==> src/rtl/rb_sequencer.sv <==
// ---------------------------------------------------------------------------
// rb_sequencer
//
// Frame-level controller for the address generator and the row-buffer BRAM.
// Each batch writes ROWS image rows into the BRAM as bytes, one byte per
// ext_valid beat. It then streams IMG_WIDTH packed column words to the
// consumer, one word per rd_ready beat. FRAME_ROWS/ROWS batches make a frame.
//
// Parameters
//   IMG_WIDTH   pixels per row = column words read per batch
//   ROWS        rows per batch (4, fixed by 32b/8b packing)
//   BRAM_DEPTH  byte locations; equals ROWS*IMG_WIDTH, so it is the number of
//               write beats per batch
//   FRAME_ROWS  image rows per frame; a multiple of ROWS
//
// Ports
//   clk             in   system clock, rising edge
//   rst_n           in   asynchronous active-low reset
//   start           in   frame start request, sampled in IDLE only
//   ext_valid       in   external memory has a byte this cycle
//   rd_ready        in   consumer accepts a column word this cycle
//   en_e_mem_addr   out  external address advance (combinational, FILL)
//   en_w_bram_addr  out  BRAM write address advance (combinational, FILL)
//   en_r_bram_addr  out  BRAM read address advance (combinational, READ)
//   bram_we         out  en_w_bram_addr delayed 1 cycle (generator latency)
//   rd_valid        out  en_r_bram_addr delayed 2 cycles (generator + BRAM)
//   busy            out  high in any state other than IDLE
//   done            out  one-cycle pulse at end of frame
//   batch_idx       out  index of the current batch
//   stall_cycles    out  [31:0] stall counter, present only with the
//                        RB_STALL_CNT_EN macro defined
//
// Reset does not realign the external address generator, which has no reset.
// After a frame is aborted, the system must be re-initialised.
// ---------------------------------------------------------------------------
module rb_sequencer #(
    parameter int IMG_WIDTH  = 512,
    parameter int ROWS       = 4,
    parameter int BRAM_DEPTH = 2048,
    parameter int FRAME_ROWS = 512
) (
    input  logic clk,
    input  logic rst_n,
    input  logic start,
    input  logic ext_valid,
    input  logic rd_ready,
    output logic en_e_mem_addr,
    output logic en_w_bram_addr,
    output logic en_r_bram_addr,
    output logic bram_we,
    output logic rd_valid,
    output logic busy,
    output logic done,
    output logic [((FRAME_ROWS/ROWS) > 1 ? $clog2(FRAME_ROWS/ROWS) : 1)-1:0] batch_idx
`ifdef RB_STALL_CNT_EN
    ,
    output logic [31:0] stall_cycles
`endif
);

    localparam int BATCHES = FRAME_ROWS / ROWS;
    localparam int BW      = (BATCHES > 1)    ? $clog2(BATCHES)    : 1;
    localparam int FW      = (BRAM_DEPTH > 1) ? $clog2(BRAM_DEPTH) : 1;
    localparam int RW      = (IMG_WIDTH > 1)  ? $clog2(IMG_WIDTH)  : 1;

    typedef enum logic [1:0] {
        S_IDLE,
        S_FILL,
        S_READ,
        S_DONE
    } state_t;

    state_t          state, state_nxt;
    logic [FW-1:0]   fill_cnt;
    logic [RW-1:0]   rd_cnt;
    logic            rd_pipe;      // first stage of the rd_valid delay

    logic            fill_last;
    logic            rd_last;
    logic            batch_last;

    assign fill_last  = (fill_cnt  == FW'(BRAM_DEPTH - 1));
    assign rd_last    = (rd_cnt    == RW'(IMG_WIDTH - 1));
    assign batch_last = (batch_idx == BW'(BATCHES - 1));

    // State register
    // NOTE: clocked blocks use non-blocking (<=) so that every register samples
    // values from before the edge. Blocking (=) is reserved for always_comb.
    always_ff @(posedge clk or negedge rst_n) begin
        if (!rst_n) begin
            state <= S_IDLE;
        end else begin
            state <= state_nxt;
        end
    end

    // Next state and combinational strobes
    always_comb begin
        // NOTE: every output of this block gets a default first. Any path that
        // left one unassigned would infer a latch.
        state_nxt      = state;
        en_e_mem_addr  = 1'b0;
        en_w_bram_addr = 1'b0;
        en_r_bram_addr = 1'b0;
        busy           = (state != S_IDLE);
        done           = 1'b0;

        unique case (state)
            S_IDLE: begin
                if (start) begin
                    state_nxt = S_FILL;
                end
            end
            S_FILL: begin
                en_e_mem_addr  = ext_valid;
                en_w_bram_addr = ext_valid;
                if (ext_valid && fill_last) begin
                    state_nxt = S_READ;
                end
            end
            S_READ: begin
                en_r_bram_addr = rd_ready;
                if (rd_ready && rd_last) begin
                    state_nxt = batch_last ? S_DONE : S_FILL;
                end
            end
            S_DONE: begin
                done      = 1'b1;
                state_nxt = S_IDLE;
            end
            default: state_nxt = S_IDLE;
        endcase
    end

    // Beat counters and batch index. Every counter holds while its handshake
    // input is low. Each counter wraps to zero on its last beat, so it is
    // already clear when the next batch or frame starts.
    always_ff @(posedge clk or negedge rst_n) begin
        if (!rst_n) begin
            fill_cnt  <= '0;
            rd_cnt    <= '0;
            batch_idx <= '0;
        end else begin
            if (state == S_FILL && ext_valid) begin
                fill_cnt <= fill_last ? '0 : fill_cnt + FW'(1);
            end
            if (state == S_READ && rd_ready) begin
                rd_cnt <= rd_last ? '0 : rd_cnt + RW'(1);
                if (rd_last && !batch_last) begin
                    batch_idx <= batch_idx + BW'(1);
                end
            end
            if (state == S_DONE) begin
                batch_idx <= '0;
            end
        end
    end

    // Strobe alignment. The generator updates its address one cycle after an
    // enable. The BRAM adds one more cycle on the read side. The last bram_we
    // of a batch therefore lands in the first READ cycle. That is harmless,
    // because the read starts at column 0, which was written long before.
    always_ff @(posedge clk or negedge rst_n) begin
        if (!rst_n) begin
            bram_we  <= 1'b0;
            rd_pipe  <= 1'b0;
            rd_valid <= 1'b0;
        end else begin
            bram_we  <= en_w_bram_addr;
            rd_pipe  <= en_r_bram_addr;
            rd_valid <= rd_pipe;
        end
    end

`ifdef RB_STALL_CNT_EN
    // Counts cycles in which the active handshake was low. It clears when a
    // frame starts and holds its value after done, so it can be read later.
    always_ff @(posedge clk or negedge rst_n) begin
        if (!rst_n) begin
            stall_cycles <= '0;
        end else if (state == S_IDLE && start) begin
            stall_cycles <= '0;
        end else if (((state == S_FILL && !ext_valid) ||
                      (state == S_READ && !rd_ready)) &&
                     (stall_cycles != 32'hFFFF_FFFF)) begin
            stall_cycles <= stall_cycles + 32'd1;
        end
    end
`endif

endmodule

==> config.mk <==
export PLATFORM = ihp-sg13g2
export DESIGN_NAME = rb_sequencer
export DESIGN_NICKNAME = d
export VERILOG_FILES = /design/src/rtl/rb_sequencer.sv
export SDC_FILE = /design/constraint.sdc
export NUM_CORES = 1
export LEC_CHECK = 0
export BUFFER_PORTS_ARGS = -buffer_cell sg13g2_buf_2
export CAP_MARGIN = 10
export CELL_PAD_IN_SITES_DETAIL_PLACEMENT = 1
export CELL_PAD_IN_SITES_GLOBAL_PLACEMENT = 1
export CORE_UTILIZATION = 45
export DETAILED_ROUTE_END_ITERATION = 8
export HOLD_SLACK_MARGIN = 0.06
export PLACE_DENSITY_LB_ADDON = 0.1
export SYNTH_ARGS = -nofsm -noshare
export SYNTH_HDL_FRONTEND = slang
export SYNTH_SLANG_ARGS = --single-unit
==> constraint.sdc <==
create_clock -name clk -period 1.7 [get_ports clk]
set_clock_uncertainty 0.1 [all_clocks]
set_input_delay 0.34 -clock clk [delete_from_list [all_inputs] [get_ports clk]]
set_output_delay 0.34 -clock clk [all_outputs]
set_load 0.02 [all_outputs]
==> results of run 1 <==
path summary, 6_finish.rpt:
kind                                  end  slack [ns]  cells past startpoint
min                              rd_valid        0.09                      0
max                        en_r_bram_addr        0.30                      3
min in group asynchronous        state[0]        0.25                      1
max in group asynchronous     fill_cnt[0]        0.95                      2
max reg2reg                  batch_idx[6]        0.42                      4
min reg2reg                      rd_valid        0.09                      0
layout by cell type, fill, tap and decap left out, types with 2 or more instances in the layout:
cell,synthesis,layout
a21oi_1,7,7
and2_1,2,2
and3_1,2,2
and4_1,2,2
buf_1,1,6
buf_2,0,18
buf_4,1,9
dfrbpq_1,32,32
inv_1,6,6
nand2_1,13,13
nand3_1,6,6
nand4_1,7,7
nor2_1,7,7
nor3_1,5,5
o21ai_1,8,8
or3_1,4,4
xnor2_1,12,12
xor2_1,8,8
critical path: cells and delay by family, from the launching register on:
kind / cells / cell delay, ns
buffers and inverters: 1 / 0.12
DFF: 1 / 0.24
and+or+nand+nor: 2 / 0.39
cell families after synthesis:
logic type / Yosys count / synth area share (%)
buf+inv: 8 / 2.10
compound gates: 17 / 6.14
flops: 32 / 60.3
simple gates: 55 / 20.3
xor+xnor: 20 / 11.2
power groups by stage:
stage / clock, W / combinational [W] / sequential (W)
after CTS: 0.000373 / 0.0000830 / 0.00117
final: 0.000361 / 0.0000811 / 0.00116
after global placement: 0 / 0.0000770 / 0.00117
after global routing: 0.000403 / 0.0000925 / 0.00117
after floorplan: 0 / 0.0000538 / 0.00117
after detailed placement: 0 / 0.0000813 / 0.00118
cell type report:
cell class | instances | area (um2)
Inverter | 6 | 32.7
Timing Repair Buffer | 24 | 207
Clock buffer | 9 | 131
Sequential cell | 32 | 1570
Fill cell | 354 | 2500
Multi-Input combinational cell | 92 | 976
routing by layer:
| metal | vias to the layer above | GRT usage [%] | wire, um | share of wire (%) |
|---|---|---|---|---|
| Metal1 | 543 | - | - | - |
| Metal2 | 496 | 13.4 | 2270 | 55 |
| Metal3 | 10 | 8.15 | 1800 | 44 |
| Metal4 | 0 | 0.117 | 64 | 1.6 |
| Metal5 | - | 0 | 0 | 0 |
metrics by stage:
step | util, % | cells | area, um2
detailed placement | 51.4 | 154 | 2780
global route | 53.8 | 163 | 2910
finish | 53.8 | 163 | 2910
global placement | 51.4 | 154 | 2780
floorplan | - | 132 | 2600
CTS | 53.8 | 163 | 2910
registers in the layout, summed over array words and instances, names as in the netlist:
register	cells
batch_idx	7
rd_cnt	9
fill_cnt	11
rd_pipe	1
bram_we	1
state	2
rd_valid	1
==> results.json, run 1 <==
{
  "outcome": "finished clean",
  "pwr-share-clk_pct": 22.5,
  "vias": 1049,
  "critPathSlowestCell": "dfrbpq_1",
  "portBuffers": 18,
  "reg2reg_from": "rd_cnt[5]",
  "postSynthCellCount": 132,
  "worst_slew_pin_slew_ns": 0.268,
  "synthToLayoutAreaGrowth_pct": 12.2,
  "cts.root.buffer_cell": "buf_4",
  "drv_slew": 0,
  "grt_pass1_vias": 1149,
  "yosysWarningCount": 1,
  "timing.final.crit_share_pct": 82.6,
  "ant_nets": 0,
  "p_comb_share_pct": 5.0,
  "synth_most_common_cell": "dfrbpq_1",
  "seqPwrFrac_pct": 72.5,
  "max-slew-margin-rel_pct": 89.3,
  "clk_latency_ns": 0.22,
  "cts_resized": 0,
  "dr.pass1.iters": 4,
  "drv_fanout": 0,
  "hp-class": "reg2reg",
  "p_sw_share_pct": 15.8,
  "grt_pass1_wl_mm": 6.94,
  "finalPower_w": 0.00161,
  "die-area_um2": 12300,
  "rows": 19,
  "cts_hold_buf": 0,
  "grt_setup_unrepaired": "no",
  "end_kind": "output pin",
  "grt_overflow": 0,
  "die_w_um": 111,
  "leakage_nw": 155,
  "start_util_pct": 48.0,
  "numCtsBuffers": 9,
  "hp-start": "rd_pipe",
  "drc": 0,
  "gp_congestion": 0.459,
  "core_um2": 5410,
  "synthTopCellsByArea": "dfrbpq_1 (60%), xnor2_1 (6.7%), xor2_1 (4.5%), nand2_1 (3.6%), nand4_1 (2.9%)",
  "critPathKind": "reg2out",
  "wl_per_cell_um": 25.3,
  "cp_cell_sequence": "nor2b_1, and2_1, buf_2",
  "die_y_um": 111,
  "start_kind": "flop",
  "critPathMaxFanout": 7,
  "setup-tns-final_ns": 0,
  "cp.required_ns": 1.26,
  "synth_top_area_share_pct": 60.3,
  "p_sw_w": 0.000254,
  "setup_slack_ns": 0.296,
  "tap-cell-count": 0,
  "syn_area_per_cell_um2": 19.7,
  "wirelength_mm": 4.13,
  "finalCriticalPeriod_ns": 1.40,
  "max_stage_delay_ns": 0.24,
  "powerDensity_nw_per_um2": 552,
  "nets": 170,
  "ys_seq_area_share_pct": 60.3,
  "grt_max_degree": 9,
  "cts_tree": "built",
  "viasPerCell": 6.44,
  "synth_nets": 137,
  "max_freq_mhz": 712,
  "hpwlAfterDp_mm": 3.15,
  "drv_cap": 0,
  "htreeDepth": 3,
  "grtUsageTotal_pct": 5.25,
  "ys_ff_latch": 32,
  "critPathLaunch": "state[1]",
  "antenna_cells": 0,
  "power.internal_w": 0.00135,
  "ir_drop_uv": 3430,
  "crit_arrival_ns": 0.96,
  "post-cts-setup-buffers": 0,
  "setup_viol": 0,
  "pin_count": 19,
  "hold_violations": 0,
  "mappedNetlistArea_um2": 2600,
  "pre_cts_ws_ns": 0.330,
  "path_clk_slew_ns": 0.04,
  "antenna_found_initial": 0,
  "ys.flop_type": "dfrbpq_1",
  "ctsLongestPathBuffers": 2,
  "ys_types": 26,
  "yosys.area.top_type": "dfrbpq_1",
  "synth_commonest_cells": "dfrbpq_1 (32), nand2_1 (13), xnor2_1 (12), o21ai_1 (8), xor2_1 (8)",
  "clock_sinks": 32,
  "drive_gt1_share_pct": 17.2,
  "drtIter0Drc": 38,
  "hold_ws_ns": 0.0950
}
Power figures use the tool's default switching activity.
==> inputs of run 2 (changes only) <==
- clock period: 1.7 -> 1.3 ns (I/O delays scaled with it)
==> run 2 against run 1 <==
  * Combinational power increased by 32%
  * Sequential power grew 31%
  * Die area stayed put
  * First-iteration DRC count stayed put
  * Critical path type is now reg2reg
  * Power rose by 31%
  * Critical path depth rose by 2
  * Global-route usage is 0.11 points higher
  * Non-clock buffer count is 6 higher
  * Sequential share of layout area is 1.1 points lower
  * Wire length increased by 3.5%
  * Hold slack improved by 0.0030 ns
==> results.json, run 2 (synthesized netlist as in run 1, its figures left out) <==
{
  "drtIter0Drc": 38,
  "viasPerCell": 6.14,
  "cts.root.buffer_cell": "buf_4",
  "portBuffers": 18,
  "max-slew-margin-rel_pct": 89.1,
  "leakage_nw": 151,
  "wl_per_cell_um": 25.3,
  "finalNonFillerCells": 169,
  "power.internal_w": 0.00177,
  "ir_drop_uv": 5950,
  "dr.pass1.iters": 4,
  "seqPwrFrac_pct": 72.4,
  "vias": 1037,
  "critPathKind": "reg2reg",
  "end_kind": "flop",
  "outcome": "finished clean",
  "hpwlAfterDp_mm": 3.23,
  "max_stage_delay_ns": 0.31,
  "p_sw_share_pct": 15.8,
  "drc": 0,
  "multi_input_area_um2": 996,
  "fillers": 347,
  "mostFrequentLayoutCell": "dfrbpq_1",
  "dp_cells": 159,
  "clock_sinks": 32,
  "timing.rr.end": "batch_idx[2]",
  "pin_count": 19,
  "crit_arrival_ns": 1.22,
  "numCtsBuffers": 9,
  "start_util_pct": 48.0,
  "drv_cap": 0,
  "core_um2": 5410,
  "tap-cell-count": 0,
  "drv_slew": 0,
  "r2r_cells": 5,
  "grt_pass1_wl_mm": 7.13,
  "setup-tns-final_ns": 0,
  "hp-start": "rd_pipe",
  "powerDensity_nw_per_um2": 706,
  "gp_congestion": 0.467,
  "cp.required_ns": 1.30,
  "timing.final.crit_share_pct": 93.5,
  "critPathSlowestCell": "or4_1",
  "hold_violations": 0,
  "drive_gt1_share_pct": 20.7,
  "crit_end": "batch_idx[2]",
  "antenna_found_initial": 0,
  "reg2reg_from": "rd_cnt[6]",
  "largest_reg_flops": 11,
  "ant_nets": 0,
  "drv_fanout": 0,
  "grt_max_degree": 9,
  "grtUsageTotal_pct": 5.36,
  "setup_viol": 0,
  "largest_register": "fill_cnt",
  "synthToLayoutAreaGrowth_pct": 14.8,
  "finalPower_w": 0.00210,
  "regArea_um2": 1570,
  "reg.largest.list": "fill_cnt x11, rd_cnt x9, batch_idx x7",
  "worst_slew_pin_slew_ns": 0.273,
  "final_cell_mix": "dfrbpq_1 (30), buf_2 (19), nand2_1 (13), xnor2_1 (12), buf_1 (11)",
  "pwr-share-clk_pct": 22.5,
  "clk_latency_ns": 0.22,
  "grt_overflow": 0,
  "critPathMaxFanout": 7,
  "antenna_cells": 0,
  "cp_cell_sequence": "nand4_1, or4_1, buf_1, o21ai_1, nor2_1",
  "r2r_slack_ns": 0.08,
  "cts_tree": "built",
  "die_w_um": 111,
  "wirelength_mm": 4.27,
  "ctsLongestPathBuffers": 2,
  "rows": 19,
  "p_sw_w": 0.000332,
  "max_freq_mhz": 822,
  "grt_setup_unrepaired": "no",
  "finalCriticalPeriod_ns": 1.22,
  "start_kind": "flop",
  "design_area_um2": 2980,
  "die-area_um2": 12300,
  "dpl_cell_area_um2": 2820,
  "path_clk_slew_ns": 0.04,
  "grt_pass1_vias": 1159,
  "p_comb_share_pct": 5.1,
  "nets": 176,
  "critPathLaunch": "rd_cnt[6]",
  "hp-class": "reg2reg",
  "htreeDepth": 3,
  "die_y_um": 111
}
==> run 2: critical path: cells and delay by family (launching register included) <==
kind	cells	cell delay, ns
simple gates	3	0.53
buf+inv	1	0.14
compound gates	1	0.11
flops	1	0.22
==> run 2: cell type report <==
| cell class | instances | area share [%] |
|---|---|---|
| Sequential cell | 32 | 52.7 |
| Multi-Input combinational cell | 92 | 33.4 |
| Timing Repair Buffer | 30 | 8.46 |
| Clock buffer | 9 | 4.38 |
| Inverter | 6 | 1.09 |
==> run 2: repair_timing <==
action                                  CTS  global route
hold buffers                              0             0
gates resized for setup                   1             6
setup buffers                             1             0
endpoints found under the setup margin    3             8
hold endpoints to repair                  0             0
==> run 2: how the worst min path moves through the flow <==
stage                           to  cells after the start
final                     rd_valid                      0
after global placement    rd_valid                      0
after global routing      rd_valid                      0
after CTS                 rd_valid                      0
after floorplan           rd_valid                      0
after detailed placement  rd_valid                      0
==> run 2: metrics by stage <==
| stage | util [%] | worst slack (ns) | hold slack, ns |
|---|---|---|---|
| after global placement | 52.1 | 0.00660 | 0.0853 |
| after CTS | 54.7 | 0.00618 | 0.0978 |
| final | 55.1 | 0.0839 | 0.0980 |
| after floorplan | - | 0.0566 | 0.0836 |
| after global routing | 55.1 | 0.00235 | 0.0980 |
| after detailed placement | 52.1 | 0.00617 | 0.0907 |
==> run 2: per-layer routing <==
layer / wire length (um) / share of wire (%) / track usage, % / vias to the layer above
Metal5: 0 / 0 / 0 / -
Metal4: 21 / 0.49 / 0 / 0
Metal3: 1710 / 40 / 7.57 / 6
Metal2: 2540 / 60 / 14.8 / 476
Metal1: - / - / - / 555
==> run 2: power by group through the flow <==
stage / Clock [W] / Sequential, W / Combinational, W
4_1_cts: 0.000481 / 0.00152 / 0.000109
3_3_place_gp: 0 / 0.00154 / 0.000100
6_report: 0.000473 / 0.00152 / 0.000107
5_1_grt: 0.000533 / 0.00153 / 0.000125
3_5_place_dp: 0 / 0.00154 / 0.000107
2_1_floorplan: 0 / 0.00152 / 0.0000703
==> inputs of run 3 (changes only) <==
- CORE_UTILIZATION: 45 -> 42
- clock period: 1.3 -> 1 ns (I/O delays scaled with it)
==> run 3 against run 2 <==
  * The flow now finishes with violations (negative setup slack)
  * Hold slack worse by 0.0026 ns
  * Register-to-register slack worse by 0.23 ns
  * Core utilization up 7.6 points
  * Sequential power up 28%
  * Wire length up 22%
  * Sequential share of layout area down 10 points
  * Critical path type unchanged
  * Largest cell class unchanged
==> results.json, run 3 (synthesized netlist as in run 1, its figures left out) <==
{
  "outcome": "complete, but fails checks",
  "failed_checks": "negative setup slack",
  "start_util_pct": 43.9,
  "gp_congestion": 0.455,
  "grtUsageTotal_pct": 5.89,
  "drv_fanout": 0,
  "vias": 1267,
  "critPathMaxFanout": 7,
  "grt_max_degree": 9,
  "mostFrequentLayoutCell": "buf_1",
  "antenna_cells": 0,
  "critPathKind": "reg2reg",
  "clock_sinks": 32,
  "drv_slew": 0,
  "worst_slew_pin_slew_ns": 0.212,
  "cts_tree": "built",
  "synthToLayoutAreaGrowth_pct": 42.9,
  "crit_buf_inv": 1,
  "wirelength_mm": 5.22,
  "design_area_um2": 3710,
  "max-slew-margin-rel_pct": 91.5,
  "hpwlAfterDp_mm": 3.69,
  "crit_cells": 5,
  "timing.final.crit_share_pct": 115,
  "max_freq_mhz": 871,
  "hp-class": "reg2reg",
  "finalCriticalPeriod_ns": 1.15,
  "final_cell_mix": "buf_1 (45), dfrbpq_1 (29), buf_2 (24), buf_8 (13), xnor2_1 (12)",
  "htreeDepth": 3,
  "dr.pass1.iters": 4,
  "grt_setup_unrepaired": "yes",
  "antenna_found_initial": 0,
  "crit_end": "batch_idx[6]",
  "grt_overflow": 0,
  "leakage_nw": 141,
  "critPathSlowestCell": "or4_1",
  "rows": 20,
  "setup_slack_ns": -0.148,
  "fillers": 380,
  "drive_gt1_share_pct": 34.1,
  "max_stage_delay_ns": 0.27,
  "multi_input_area_um2": 1080,
  "tap-cell-count": 0,
  "drc": 0,
  "numCtsBuffers": 9,
  "core_um2": 5910,
  "setup-tns-final_ns": -1.78,
  "path_clk_slew_ns": 0.04,
  "cp.required_ns": 0.99,
  "ant_nets": 0,
  "powerDensity_nw_per_um2": 773,
  "clk_latency_ns": 0.22,
  "nets": 230,
  "grt_pass1_wl_mm": 8.24,
  "wl_per_cell_um": 23.4,
  "cts.root.buffer_cell": "buf_4",
  "end_kind": "flop",
  "r2r_slack_ns": -0.15,
  "drv_cap": 0,
  "ir_drop_uv": 8180,
  "r2r_cells": 5,
  "die-area_um2": 12900,
  "timing.rr.end": "batch_idx[6]",
  "pin_count": 19,
  "viasPerCell": 5.68,
  "cpLargestDelayFamily": "simple AND/OR/NAND/NOR gates",
  "dp_cells": 197,
  "cp_cell_sequence": "nand4_1, or4_1, buf_8, or3_1, a21oi_1",
  "drtIter0Drc": 41,
  "largest_reg_flops": 11,
  "dpl_cell_area_um2": 3180,
  "ctsLongestPathBuffers": 2,
  "die_w_um": 114,
  "finalNonFillerCells": 223,
  "portBuffers": 18,
  "hold_violations": 0,
  "critPathLaunch": "rd_cnt[2]",
  "reg.largest.list": "fill_cnt x11, rd_cnt x9, batch_idx x7",
  "finalPower_w": 0.00287,
  "largest_register": "fill_cnt",
  "hp-start": "rd_pipe",
  "start_kind": "flop",
  "setup_viol": 24,
  "crit_arrival_ns": 1.14,
  "die_y_um": 114,
  "reg2reg_from": "rd_cnt[2]",
  "regArea_um2": 1570,
  "grt_pass1_vias": 1364
}
==> run 3: how the worst min path moves through the flow <==
stage	end	slack, ns	cells after the start
after global routing	rd_valid	0.1	0
final	rd_valid	0.1	0
after global placement	rd_valid	0.08	0
after CTS	rd_valid	0.1	0
after floorplan	rd_valid	0.08	0
after detailed placement	rd_valid	0.09	0
==> run 3: repair_timing <==
| action | CTS | global route |
|---|---|---|
| hold buffers | 0 | 0 |
| setup buffers | 11 | 9 |
| setup endpoints to repair | 19 | 34 |
| resized for setup | 24 | 27 |
| cloned | 0 | 0 |
| pin swaps | 13 | 19 |
==> run 3: through the flow <==
stage | hold WS (ns) | setup WS, ns | utilization [%]
2_1_floorplan | 0.0836 | -0.128 | -
3_3_place_gp | 0.0842 | -0.144 | 53.8
3_5_place_dp | 0.0867 | -0.220 | 53.8
4_1_cts | 0.0958 | -0.118 | 60.0
5_1_grt | 0.0992 | -0.204 | 62.8
6_report | 0.0954 | -0.148 | 62.8
==> run 3: layer usage <==
metal / global-route usage [%] / wire length [um]
Metal2: 16.2 / 3160
Metal4: 0.0375 / 73
Metal5: 0 / 0
Metal3: 8.31 / 1980
==> run 3: final cells by class <==
class	count	share of cell area, %
repair buffers	84	23.7
multi-input cells	92	29.1
flip-flops and latches	32	42.4
clock buffers	9	3.52
inverters	6	1.27
==> run 3: power by group <==
group	internal (W)	switching, W
logic	0.000157	0.000155
clock network	0.000328	0.000291
registers	0.00190	0.0000388
total	0.00239	0.000484
==> run 3: worst register-to-register path: stages, from the launching register on <==
cell and delay, ns:
dfrbpq_1 0.19, nand4_1 0.18, or4_1 0.27, buf_8 0.11, or3_1 0.13, a21oi_1 0.06
